==> config.mk <==
export PLATFORM = asap7
export DESIGN_NAME = btb_update_queue
export DESIGN_NICKNAME = d
export VERILOG_FILES = /design/src/rtl/btb_update_queue.sv
export SDC_FILE = /design/constraint.sdc
export NUM_CORES = 1
export LEC_CHECK = 0
export BUFFER_PORTS_ARGS = -buffer_cell BUFx2_ASAP7_75t_R
export CAP_MARGIN = 20
export CORE_MARGIN = 1.5
export CORE_UTILIZATION = 60
export CORNER = TC
export DETAILED_ROUTE_END_ITERATION = 16
export GPL_ROUTABILITY_DRIVEN = 0
export GPL_TIMING_DRIVEN = 0
export PLACE_DENSITY = 0.84
export SETUP_SLACK_MARGIN = 2.0
export SYNTH_ARGS = -nofsm -noshare
export SYNTH_HDL_FRONTEND = slang
export SYNTH_SLANG_ARGS = --single-unit
==> constraint.sdc <==
# times in ps, capacitances in fF
create_clock -name clk -period 1210 [get_ports clk]
set_input_delay 363 -clock clk [delete_from_list [all_inputs] [get_ports clk]]
set_output_delay 363 -clock clk [all_outputs]
set_load 0.5 [all_outputs]
==> src/rtl/btb_update_queue.sv <==
// btb_update_queue
//   Training-side front end for the branch target buffer. Resolved-branch
//   reports are filtered to taken branches the BTB got wrong and buffered in
//   a small FIFO. Reports for a PC that is already queued overwrite that
//   entry's target instead of taking a new slot.
//
//   The BTB has one SRAM port. A queued update is issued on any cycle where
//   fetch is idle. If the head entry has waited STARVE_MAX cycles, fetch is
//   stalled for one cycle and the update is issued instead.
//
// Ports
//   clk, rst                       clock, synchronous active-high reset
//   res_valid/pc/target/taken      resolved-branch report from the backend
//   res_btb_hit/res_pred_target    what the BTB predicted for that PC
//   fetch_req, fetch_pc_in         lookup request from the front end
//   btb_fetch, btb_fetch_pc        gated lookup strobe and PC to the BTB
//   btb_update, btb_pc, btb_target write strobe and head entry to the BTB
//   fetch_stall                    front end must hold its PC and retry
//   q_count                        queue occupancy
//   drop_cnt                       saturating count of discarded reports
module btb_update_queue #(
    parameter int DEPTH      = 4,
    parameter int STARVE_MAX = 8,
    parameter int DROP_W     = 16
) (
    input  logic                       clk,
    input  logic                       rst,
    input  logic                       res_valid,
    input  logic [31:0]                res_pc,
    input  logic [31:0]                res_target,
    input  logic                       res_taken,
    input  logic                       res_btb_hit,
    input  logic [31:0]                res_pred_target,
    input  logic                       fetch_req,
    input  logic [31:0]                fetch_pc_in,
    output logic                       btb_fetch,
    output logic [31:0]                btb_fetch_pc,
    output logic                       btb_update,
    output logic [31:0]                btb_pc,
    output logic [31:0]                btb_target,
    output logic                       fetch_stall,
    output logic [$clog2(DEPTH):0]     q_count,
    output logic [DROP_W-1:0]          drop_cnt
);

    localparam int PTR_W = $clog2(DEPTH);
    localparam int CNT_W = PTR_W + 1;
    localparam int SW    = $clog2(STARVE_MAX + 1);

    logic [29:0]      pc_mem  [DEPTH];
    logic [29:0]      tgt_mem [DEPTH];
    logic [DEPTH-1:0] valid;
    logic [PTR_W-1:0] head;
    logic [PTR_W-1:0] tail;
    logic [CNT_W-1:0] count;
    logic [SW-1:0]    starve_cnt;
    logic [DROP_W-1:0] drops;

    logic             empty;
    logic             full;
    logic             force_upd;
    logic             deq;
    logic             need;
    logic [DEPTH-1:0] match;
    logic [PTR_W-1:0] match_idx;
    logic             coalesce;
    logic             enq;
    logic             drop_evt;

    // Low address bits are never stored; entries are word-aligned.
    logic unused_low_bits;
    assign unused_low_bits = ^{res_pc[1:0], res_target[1:0]};

    assign empty = (count == '0);
    assign full  = (count == CNT_W'(DEPTH));

    // Arbitration is gated by rst so nothing issues to the BTB while the
    // queue is being discarded.
    assign force_upd   = ~rst & ~empty & (starve_cnt == SW'(STARVE_MAX));
    assign btb_update  = ~rst & ~empty & (~fetch_req | force_upd);
    assign fetch_stall = fetch_req & force_upd;
    assign btb_fetch   = fetch_req & ~force_upd;
    assign btb_fetch_pc = fetch_pc_in;
    assign deq         = btb_update;

    assign btb_pc     = {pc_mem[head], 2'b00};
    assign btb_target = {tgt_mem[head], 2'b00};
    assign q_count    = count;
    assign drop_cnt   = drops;

    assign need = res_valid & res_taken &
                  (~res_btb_hit | (res_pred_target != res_target));

    // A head entry that leaves this cycle cannot absorb the report; the
    // report then becomes a fresh entry so the newer target is not lost.
    always_comb begin
        match     = '0;
        match_idx = '0;
        for (int i = 0; i < DEPTH; i++) begin
            if (valid[i] && (pc_mem[i] == res_pc[31:2]) &&
                !(deq && (head == PTR_W'(i)))) begin
                match[i]  = 1'b1;
                match_idx = PTR_W'(i);
            end
        end
    end

    assign coalesce = need & (|match);
    assign enq      = need & ~coalesce & (~full | deq);
    assign drop_evt = need & ~coalesce & full & ~deq;

    always_ff @(posedge clk) begin
        if (rst) begin
            head       <= '0;
            tail       <= '0;
            count      <= '0;
            valid      <= '0;
            starve_cnt <= '0;
            drops      <= '0;
        end else begin
            // On full-with-dequeue tail equals head; the later set wins.
            if (deq) begin
                valid[head] <= 1'b0;
                head        <= head + PTR_W'(1);
            end
            if (enq) begin
                valid[tail] <= 1'b1;
                tail        <= tail + PTR_W'(1);
            end

            case ({enq, deq})
                2'b10:   count <= count + CNT_W'(1);
                2'b01:   count <= count - CNT_W'(1);
                default: count <= count;
            endcase

            if (deq || empty) begin
                starve_cnt <= '0;
            end else if (starve_cnt != SW'(STARVE_MAX)) begin
                starve_cnt <= starve_cnt + SW'(1);
            end

            if (drop_evt && (drops != '1)) begin
                drops <= drops + DROP_W'(1);
            end
        end
    end

    // Payload storage needs no reset; occupancy is tracked by valid/count.
    always_ff @(posedge clk) begin
        if (enq) begin
            pc_mem[tail]  <= res_pc[31:2];
            tgt_mem[tail] <= res_target[31:2];
        end
        if (coalesce) begin
            tgt_mem[match_idx] <= res_target[31:2];
        end
    end

endmodule

==> results of run 1 <==
[sequential cells by signal (all words and copies together), names as in the netlist, named ones only]
name,flops
drop_cnt,16
head,2
pc_mem,120
q_count,3
starve_cnt,4
tail,2
tgt_mem,120
valid,4
[per-stage QoR]
| step | utilization, % | worst slack (ps) | cells |
|---|---|---|---|
| floorplan | - | 361 | 1802 |
| global placement | 65.3 | 305 | 2128 |
| detailed placement | 65.3 | 304 | 2128 |
| CTS | 67.6 | 303 | 2187 |
| global route | 67.6 | 298 | 2187 |
| finish | 67.6 | 302 | 2187 |
[worst max-delay path by stage]
| stage | to | from | cells past startpoint | slack, ps |
|---|---|---|---|---|
| floorplan | fetch_stall | rst | 4 | 361 |
| global placement | fetch_stall | rst | 6 | 305 |
| detailed placement | fetch_stall | rst | 6 | 304 |
| CTS | fetch_stall | rst | 6 | 303 |
| global route | fetch_stall | rst | 6 | 298 |
| finish | fetch_stall | rst | 6 | 302 |
[synthesized netlist by cell type, types with 5 or more instances]
master    instances  area share (%)
OAI21x1          27             1.4
OA21x2          151             6.9
INVx1           221             4.3
AND3x2            5            0.23
BUFx4f           21             1.1
AND5x1            9            0.47
AOI21x1          17            0.89
OA211x2          73             3.8
DFFHQNx1        273              36
OR4x1            32             1.5
AND4x1           15            0.68
BUFx3            33             1.3
XNOR2x1          40             3.1
NOR2x1           75             2.9
XOR2x2           43             3.1
AOI22x1          15            0.98
NAND2x1         192             7.5
AND2x2           32             1.3
OR2x2             6            0.23
AO22x1            7            0.41
AO21x1          161             6.3
AO21x2           49             2.2
XNOR2x2          25             1.8
NOR3x1            5            0.36
OA22x2            8            0.52
OR3x1            41             1.6
OAI22x1           6            0.39
BUFx2           102             3.3
AND3x1           73             2.9
BUFx6f           17             1.1
[routing by layer]
layer	wire length, um	part of all wire (%)	up-vias
M7	0	0	-
M5	223	3.9	2
M3	2770	49	1412
M6	0	0	0
M1	-	-	6314
M2	1900	33	9101
M4	803	14	227
[cells by family after synthesis]
family / share of synthesized area [%]
buf+inv: 11.3
flops: 35.6
other cells: 0.0196
simple gates: 20.5
xor+xnor: 8.24
compound gates: 24.4
[layout make-up]
| type | instances | area (um2) | area share [%] |
|---|---|---|---|
| inverters | 221 | 9.67 | 3.87 |
| multi-input cells | 1130 | 119 | 47.6 |
| repair buffers | 184 | 13.4 | 5.37 |
| well taps | 142 | 4.14 | 1.66 |
| flip-flops and latches | 273 | 79.6 | 31.9 |
| tie cells | 4 | 0.175 | 0.0700 |
| plain buffers | 174 | 15.5 | 6.21 |
| clock buffers | 59 | 8.51 | 3.41 |
[critical path: stages]
cell and delay [ps]:
BUFx2 20, BUFx2 39, NOR2x1 27, AND2x2 30, AND5x1 43, BUFx2 20
[power by group through the flow]
stage | Sequential (W) | Clock (W) | Combinational, W
2_1_floorplan | 0.000430 | 0 | 0.000215
3_5_place_dp | 0.000437 | 0 | 0.000265
4_1_cts | 0.000429 | 0.000226 | 0.000267
3_3_place_gp | 0.000436 | 0 | 0.000262
5_1_grt | 0.000433 | 0.000236 | 0.000280
6_report | 0.000430 | 0.000226 | 0.000269
==> summary.md, run 1 <==
| Metric | Value |
|---|---|
| Status | `complete, no violations` |
| Final Instance Area | `250 um2` |
| Ant diodes | `0` |
| Fin Hold WS | `around 54 ps` |
| # rows | `71` |
| Sw Ratio | `between 20% and 30%` |
| Setup Fix Bufs, Post-CTS | `0` |
| Worst Max-Slew Pin Slew | `90.6 ps` |
| Via Count | `17100` |
| M3 GRT Util | `about 28%` |
| Initial Util | `between 60% and 70%` |
| Io pins | `between 200 and 300` |
| Root buffer cell | `BUFx4` |
| Maximum vdd drop | `~0.0012 V` |
| Combinational Power Share | `29.1%` |
| Clk slew on worst S/H paths | `16 ps` |
| CTS Buffer Depth | `3` |
| Hold path start | `tgt_mem[1][11]` |
| Number of CTS-inserted buffers | `35` |
| Post-Route Skew | `about 7.5 ps` |
| 1st-pass router iterations | `4` |
| Worst hold path class | `reg -> reg` |
| Chip width | `around 22 um` |
| Final hold vios | `0` |
| H-tree levels | `2` |
| Syn Area/Cell | `0.124 um2` |
| Vias per cell | `7.80` |
| Yosys cell types | `45` |
| Critical Path AT | `545 ps` |
| Main synth FF type | `DFFHQNx1` |
| Detailed placement HPWL | `about 4.4 mm` |
| CTS tree | `built` |
| GRT overflow | `0` |
| Core area | `370 um2` |
| CP startpoint kind | `primary input` |
| Reg2Reg Depth | `11` |
| Min-Delay Endpoint | `tgt_mem[1][11]` |
| Most frequent cells in the layout | `299 x BUFx2, 273 x DFFHQNx1, 221 x INVx1` |
| CP max FO | `10` |
| Gr busiest metal | `M2` |
| Yosys warnings | `1` |
| Sequential share of power | `46.5%` |
| Critical Path End Type | `output port` |
| Share of cells above drive strength 1 | `40.1%` |
| M4 GRT Util | `3.93%` |
| Worst r2r dst | `pc_mem[2][4]` |
| P_leak | `227 nW` |
| TNS Setup | `0 ps` |
| Commonest non-fill, non-tap cell in the layout | `BUFx2` |
| Post-synth ARST share | `0%` |
| Placed inst area | `241 um2` |
| Reg-to-reg slack, setup | `766 ps` |
| Sequential area share after synthesis | `35.6%` |
| Clock group share of total power | `24.5%` |
| Power Density | `3700 nW/um2` |
| RSZ-0062 raised after global routing | `no` |
| Largest net degree at the start of global routing | `12` |
| Fmax | `1100 MHz` |
| PnR Total Power | `0.000925 W` |
| Flops & latches, synth | `about 270` |
| M2 Usage GRT | `between 20 and 30%` |
| Worst setup path category | `in -> out` |
| Critical path required time | `847 ps` |
| R2r startpoint | `q_count[0]` |
| Slew Limit Fails | `0` |
| Filler cells | `1957` |
| First-pass GRT wire length | `8.51 mm` |
| DRT iter0 DRCs | `336` |
| Number of hold buffers added after cts | `0` |
| Die footprint | `around 500 um2` |
| Final setup violation count | `0` |
| Vias in the first global route | `15500` |
| Die Ht | `22.3 um` |
| Clk sinks | `273` |
| Average routed wire per standard cell | `2.61 um` |
| Synthesized area | `224 um2` |
| Net count, final | `about 2200` |
| Psw | `0.000261 W` |
| Detailed-route wire length | `5.70 mm` |
| PortBufs | `184` |
| # Max-Cap Violations | `0` |
| Slew HR | `71.7%` |
| Clock latency on the worst-skew pair | `96 ps` |
| Internal | `0.000663 W` |
| Area growth from synthesis to layout | `11.7%` |
| Post-Syn Instances | `1799` |
| DRC violations left | `0` |
| Antenna-violating nets left | `0` |
| Resized Gates After CTS | `0` |
| Period utilization | `75.0%` |
| Minimum clock period | `908 ps` |
| WHS Path Cells | `1` |
| GRT Util Overall | `13.3%` |
Note: power is estimated with default switching activity, not from simulation.
==> run 2, diff against run 1 <==
--- a/config.mk
+++ b/config.mk
@@ -5,15 +5,16 @@
 export SDC_FILE = /design/constraint.sdc
 export NUM_CORES = 1
 export LEC_CHECK = 0
+export ABC_AREA = 1
 export BUFFER_PORTS_ARGS = -buffer_cell BUFx2_ASAP7_75t_R
 export CAP_MARGIN = 20
 export CORE_MARGIN = 1.5
-export CORE_UTILIZATION = 60
+export CORE_UTILIZATION = 54
 export CORNER = TC
 export DETAILED_ROUTE_END_ITERATION = 16
 export GPL_ROUTABILITY_DRIVEN = 0
 export GPL_TIMING_DRIVEN = 0
-export PLACE_DENSITY = 0.84
+export PLACE_DENSITY = 0.8
 export SETUP_SLACK_MARGIN = 2.0
 export SYNTH_ARGS = -nofsm -noshare
 export SYNTH_HDL_FRONTEND = slang
==> constraint.sdc (replaced) <==
# times in ps, capacitances in fF
create_clock -name clk -period 794 [get_ports clk]
set_input_delay 238.2 -clock clk [delete_from_list [all_inputs] [get_ports clk]]
set_output_delay 238.2 -clock clk [all_outputs]
set_load 0.5 [all_outputs]
==> summary.md, run 2 <==
| Metric | Value |
|---|---|
| Status | `complete, no violations` |
| Post-Route Skew | `10.3 ps` |
| Synthesized area | `250 um2` |
| PortBufs | `188` |
| Die footprint | `600 um2` |
| 1st-pass router iterations | `4` |
| Ant diodes | `0` |
| Critical path required time | `between 500 and 600 ps` |
| Top cells by area, synth | `DFFHQNx1 32%, AO21x1 11%, OAI21x1 9.3%, NAND2x1 8.0%, NOR2x1 7.1%` |
| Reg-to-reg slack, setup | `between 300 and 400 ps` |
| Detailed-route wire length | `5.76 mm` |
| Root buffer cell | `BUFx8` |
| # Max-Cap Violations | `0` |
| Post-Syn Instances | `1985` |
| CTS tree | `built` |
| Initial Util | `54.6%` |
| Clk slew on worst S/H paths | `roughly 17 ps` |
| Detailed placement HPWL | `4.55 mm` |
| Sequential area share after synthesis | `31.9%` |
| RSZ-0062 raised after global routing | `no` |
| CP max FO | `10` |
| Minimum clock period | `597 ps` |
| Critical Path AT | `359 ps` |
| P_leak | `approximately 230 nW` |
| Worst Path Buf+Inv | `3` |
| Maximum vdd drop | `0.00373 V` |
| Count leader, synth | `AO21x1` |
| Area of the multi-input gates | `145 um2` |
| Delay of the slowest critical-path stage | `34 ps` |
| TNS Setup | `0 ps` |
| Power Density | `5090 nW/um2` |
| Share of cells above drive strength 1 | `between 30 and 40%` |
| CTS Buffer Depth | `3` |
| First-pass GRT wire length | `~9 mm` |
| WP depth | `5` |
| Setup Fix Bufs, Post-CTS | `0` |
| DRT iter0 DRCs | `186` |
| Chip width | `24.5 um` |
| Most frequent cells in the layout | `306 x AO21x1, 297 x BUFx2, 273 x DFFHQNx1` |
| Number of hold buffers added after cts | `0` |
| Clock latency on the worst-skew pair | `88 ps` |
| Worst Max-Slew Pin Slew | `150 ps` |
| Reg2Reg Depth | `13` |
| Core area | `457 um2` |
| Vias in the first global route | `16200` |
| Largest area contributor in the netlist | `DFFHQNx1` |
| Net count, final | `around 2300` |
| DRC violations left | `0` |
| Resized Gates After CTS | `0` |
| Commonest cells in the netlist | `306 x AO21x1, 273 x DFFHQNx1, 229 x NAND2x1` |
| Number of CTS-inserted buffers | `17` |
| Register area | `about 80 um2` |
| Slew HR | `53.2%` |
| Post-synth ARST share | `0%` |
| Yosys cell types | `35` |
| Yosys warnings | `1` |
| Flops & latches, synth | `273` |
| Share of the synthesized area in the top cell type | `31.9%` |
| Filler cells | `2395` |
| Worst setup path category | `in -> out` |
| Worst-path cell chain | `BUFx4f -> AO21x2 -> AOI21x1 -> BUFx6f -> BUFx2` |
| Fmax | `1680 MHz` |
| Clk sinks | `273` |
| Slew Limit Fails | `0` |
| Largest net degree at the start of global routing | `24` |
| Critical Path End Type | `output port` |
| CP startpoint kind | `primary input` |
| Main synth FF type | `DFFHQNx1` |
| Worst hold path class | `reg -> reg` |
| H-tree levels | `1` |
| Io pins | `252` |
| Die Ht | `24.5 um` |
| Average routed wire per standard cell | `2.44 um` |
| Final core occ | `roughly three fifths` |
| Crit-path slowest cell | `AO21x2` |
| Vias per cell | `around 7.3` |
| Area growth from synthesis to layout | `9.96%` |
| Antenna-violating nets left | `0` |
| Final setup violation count | `0` |
| Commonest non-fill, non-tap cell in the layout | `AO21x1` |
| Syn Area/Cell | `0.126 um2` |
| WHS Path Cells | `1` |
| Via Count | `17300` |
| Delay-heaviest family, CP | `buffers and inverters` |
| Final hold vios | `0` |
| # rows | `79` |
| GRT overflow | `0` |
| GRT Util Overall | `11.4%` |
| Period utilization | `75.2%` |
[run 2: layer usage]
metal	part of all wire [%]	routed length, um	GRT usage, %
M2	35	2010	25.4
M3	50	2850	24.3
M4	11	656	2.93
M5	4.2	241	2.65
M6	0	0	0
M7	0	0	0
[run 2: power breakdown]
| group | leakage, nW | switching (W) | internal [W] |
|---|---|---|---|
| sequential | 61.6 | 0.0000925 | 0.000560 |
| clock | 9.22 | 0.000148 | 0.000152 |
| combinational | 164 | 0.000216 | 0.000228 |
[run 2: path summary, 6_finish.rpt]
| kind | startpoint | to |
|---|---|---|
| setup / recovery | rst | btb_update |
| hold / removal | drop_cnt[4] | drop_cnt[4] |
| hold reg to reg | drop_cnt[4] | drop_cnt[4] |
| setup reg to reg | q_count[1] | tgt_mem[1][14] |
[run 2: worst reg2reg max path: stages (launching register included)]
cell      delay [ps]
DFFHQNx1          68
AND2x4            32
AO21x2            30
AOI21x1           17
BUFx6f            23
AOI21x1           20
NAND3x1           30
NAND2x2           20
NOR2x2            27
AOI21x1           26
NAND3x2           73
BUFx12f           54
NOR3x1            25
NOR2x2            13
[run 2: logic make-up after synthesis]
group	share of synthesized area (%)
compound gates	25.7
simple gates	25.9
buf+inv	9.96
flops	31.9
xor+xnor	6.55
other cells	0.0175
[run 2: cell type report]
cell class,count,share of cell area (%)
timing repair buffer,188,4.99
clock buffer,26,2.13
tap,158,1.68
buffer,182,6.22
sequential,273,29.0
tie,4,0.0637
clock inverter,3,0.207
multi-input combinational,1355,52.9
inverter,174,2.83
[run 2: through the flow]
stage               area [um2]  total power [W]  hold slack [ps]  setup WS (ps)  cells
floorplan                  250          0.00102             51.5            202   1988
global placement           268          0.00110             52.7            137   2334
detailed placement         268          0.00111             53.9            130   2334
CTS                        275          0.00140             53.9            198   2363
global route               275          0.00144             56.2            188   2363
finish                     275          0.00140             53.7            197   2363
==> run 3, diff against run 2 <==
--- a/config.mk
+++ b/config.mk
@@ -9,12 +9,12 @@
 export BUFFER_PORTS_ARGS = -buffer_cell BUFx2_ASAP7_75t_R
 export CAP_MARGIN = 20
 export CORE_MARGIN = 1.5
-export CORE_UTILIZATION = 54
+export CORE_UTILIZATION = 59
 export CORNER = TC
 export DETAILED_ROUTE_END_ITERATION = 16
 export GPL_ROUTABILITY_DRIVEN = 0
 export GPL_TIMING_DRIVEN = 0
-export PLACE_DENSITY = 0.8
+export PLACE_DENSITY = 0.83
 export SETUP_SLACK_MARGIN = 2.0
 export SYNTH_ARGS = -nofsm -noshare
 export SYNTH_HDL_FRONTEND = slang
==> constraint.sdc (replaced) <==
# times in ps, capacitances in fF
create_clock -name clk -period 555 [get_ports clk]
set_input_delay 166.5 -clock clk [delete_from_list [all_inputs] [get_ports clk]]
set_output_delay 166.5 -clock clk [all_outputs]
set_load 0.5 [all_outputs]
==> summary.md, run 3 (synthesized netlist as in run 2, its figures left out) <==
| Metric | Value |
|---|---|
| Slew Limit Fails | `0` |
| Minimum clock period | `525 ps` |
| H-tree levels | `2` |
| Maximum vdd drop | `between 0.003 and 0.004 V` |
| Area growth from synthesis to layout | `10.8%` |
| Worst Path Buf+Inv | `4` |
| Resized Gates After CTS | `0` |
| Clk slew on worst S/H paths | `16 ps` |
| Period utilization | `between 90% and 100%` |
| First-pass GRT wire length | `about 8.8 mm` |
| Share of cells above drive strength 1 | `31.1%` |
| Critical path required time | `389 ps` |
| Setup Fix Bufs, Post-CTS | `0` |
| Delay-heaviest family, CP | `buffers and inverters` |
| Critical Path End Type | `output port` |
| TNS Setup | `0 ps` |
| Ant diodes | `0` |
| Power Density | `7510 nW/um2` |
| DRT iter0 DRCs | `322` |
| CTS tree | `built` |
| PortBufs | `188` |
| Worst Max-Slew Pin Slew | `150 ps` |
| Initial Util | `60.1%` |
| Root buffer cell | `BUFx4` |
| Die Ht | `around 24 um` |
| P_leak | `237 nW` |
| Net count, final | `2347` |
| Worst hold path class | `reg -> reg` |
| Number of CTS-inserted buffers | `35` |
| Fmax | `1900 MHz` |
| Worst Setup Slack, final | `29.8 ps` |
| Top cell by count, worst path | `BUFx2` |
| CP max FO | `10` |
| Status | `complete, no violations` |
| Crit-path slowest cell | `DFFHQNx1` |
| Clock latency on the worst-skew pair | `roughly 99 ps` |
| Slew HR | `a little over half` |
| Detailed placement HPWL | `4.52 mm` |
| Post-Route Skew | `7.11 ps` |
| # Max-Cap Violations | `0` |
| Io pins | `approximately 250` |
| Fin Hold WS | `53.4 ps` |
| Delay of the slowest critical-path stage | `67 ps` |
| Vias in the first global route | `16400` |
| RSZ-0062 raised after global routing | `no` |
| Final hold vios | `0` |
| Worst-path cell chain | `INVx1 -> BUFx2 -> BUFx2 -> AO21x1 -> AO21x1 -> NAND2x1 -> BUFx2` |
| Worst setup path category | `reg -> out` |
| CTS Buffer Depth | `3` |
| Clk sinks | `between 200 and 300` |
| Detailed-route wire length | `between 5 and 6 mm` |
| Vias per cell | `7.35` |
| Pre-CTS setup slack | `-37.0 ps` |
| Largest net degree at the start of global routing | `12` |
| Number of hold buffers added after cts | `0` |
| Core area | `a little over 400 um2` |
| Critical Path AT | `359 ps` |
| GRT overflow | `0` |
| Commonest non-fill, non-tap cell in the layout | `AO21x1` |
| Antenna-violating nets left | `0` |
| GRT Util Overall | `roughly an eighth` |
| # rows | `between 70 and 80` |
| Via Count | `17500` |
| Die footprint | `about 560 um2` |
| Most frequent cells in the layout | `306 x AO21x1, 302 x BUFx2, 273 x DFFHQNx1` |
| Final setup violation count | `0` |
| Filler cells | `between 2000 and 2500` |
| CP startpoint kind | `register` |
| 1st-pass router iterations | `4` |
| Chip width | `roughly 24 um` |
| Average routed wire per standard cell | `roughly 2.4 um` |
| DRC violations left | `0` |
-- run 3: metal layers --
layer  vias up  wire, um  part of all wire [%]  track usage, %
M4         202       683                    12            3.73
M6           0         0                     0               0
M3        1154      2850                    49            25.5
M7           -         0                     0               0
M1        6803         -                     -               -
M5           2       236                   4.1            3.13
M2        9381      2030                    35            27.8
-- run 3: worst paths after layout --
kind,startpoint,endpoint,slack [ps],cells past startpoint
max,register,btb_pc[20],30,7
min,drop_cnt[4],drop_cnt[4],53,1
max reg2reg,q_count[1],tgt_mem[1][5],82,15
min reg2reg,drop_cnt[4],drop_cnt[4],53,1
-- run 3: metrics by stage --
step	std cells	power, W	utilization, %	cell area [um2]
2_1_floorplan	1988	0.00146	-	250
3_3_place_gp	2326	0.00158	64.5	268
3_5_place_dp	2326	0.00159	64.5	268
4_1_cts	2386	0.00208	66.6	277
5_1_grt	2386	0.00214	66.6	277
6_report	2386	0.00208	66.6	277
-- run 3: worst register-to-register path: stages, from the launching register on --
cell and delay (ps):
DFFHQNx1 67, AND2x4 32, AO21x2 30, AOI21x1 17, BUFx6f 23, AOI21x1 21, NAND3x1 29, NAND2x2 20
NOR2x2 27, NOR2x2 21, NOR2x1 17, AOI21x1 25, INVx2 36, BUFx3 46, NOR3x1 34, NOR2x2 12
-- run 3: power breakdown --
group | switching [W] | total [W] | internal [W]
registers | 0.000133 | 0.000935 | 0.000802
logic | 0.000311 | 0.000638 | 0.000327
clock network | 0.000218 | 0.000505 | 0.000287
total | 0.000662 | 0.00208 | 0.00142
-- run 3: cell type report --
type,count,area [um2],area share [%]
clock buffer,57,8.53,3.08
sequential,273,79.6,28.8
inverter,174,7.77,2.81
clock inverter,3,0.219,0.0791
timing repair buffer,188,13.7,4.95
buffer,182,17.1,6.18
multi-input combinational,1355,145,52.5
tie,4,0.175,0.0632
tap,150,4.37,1.58
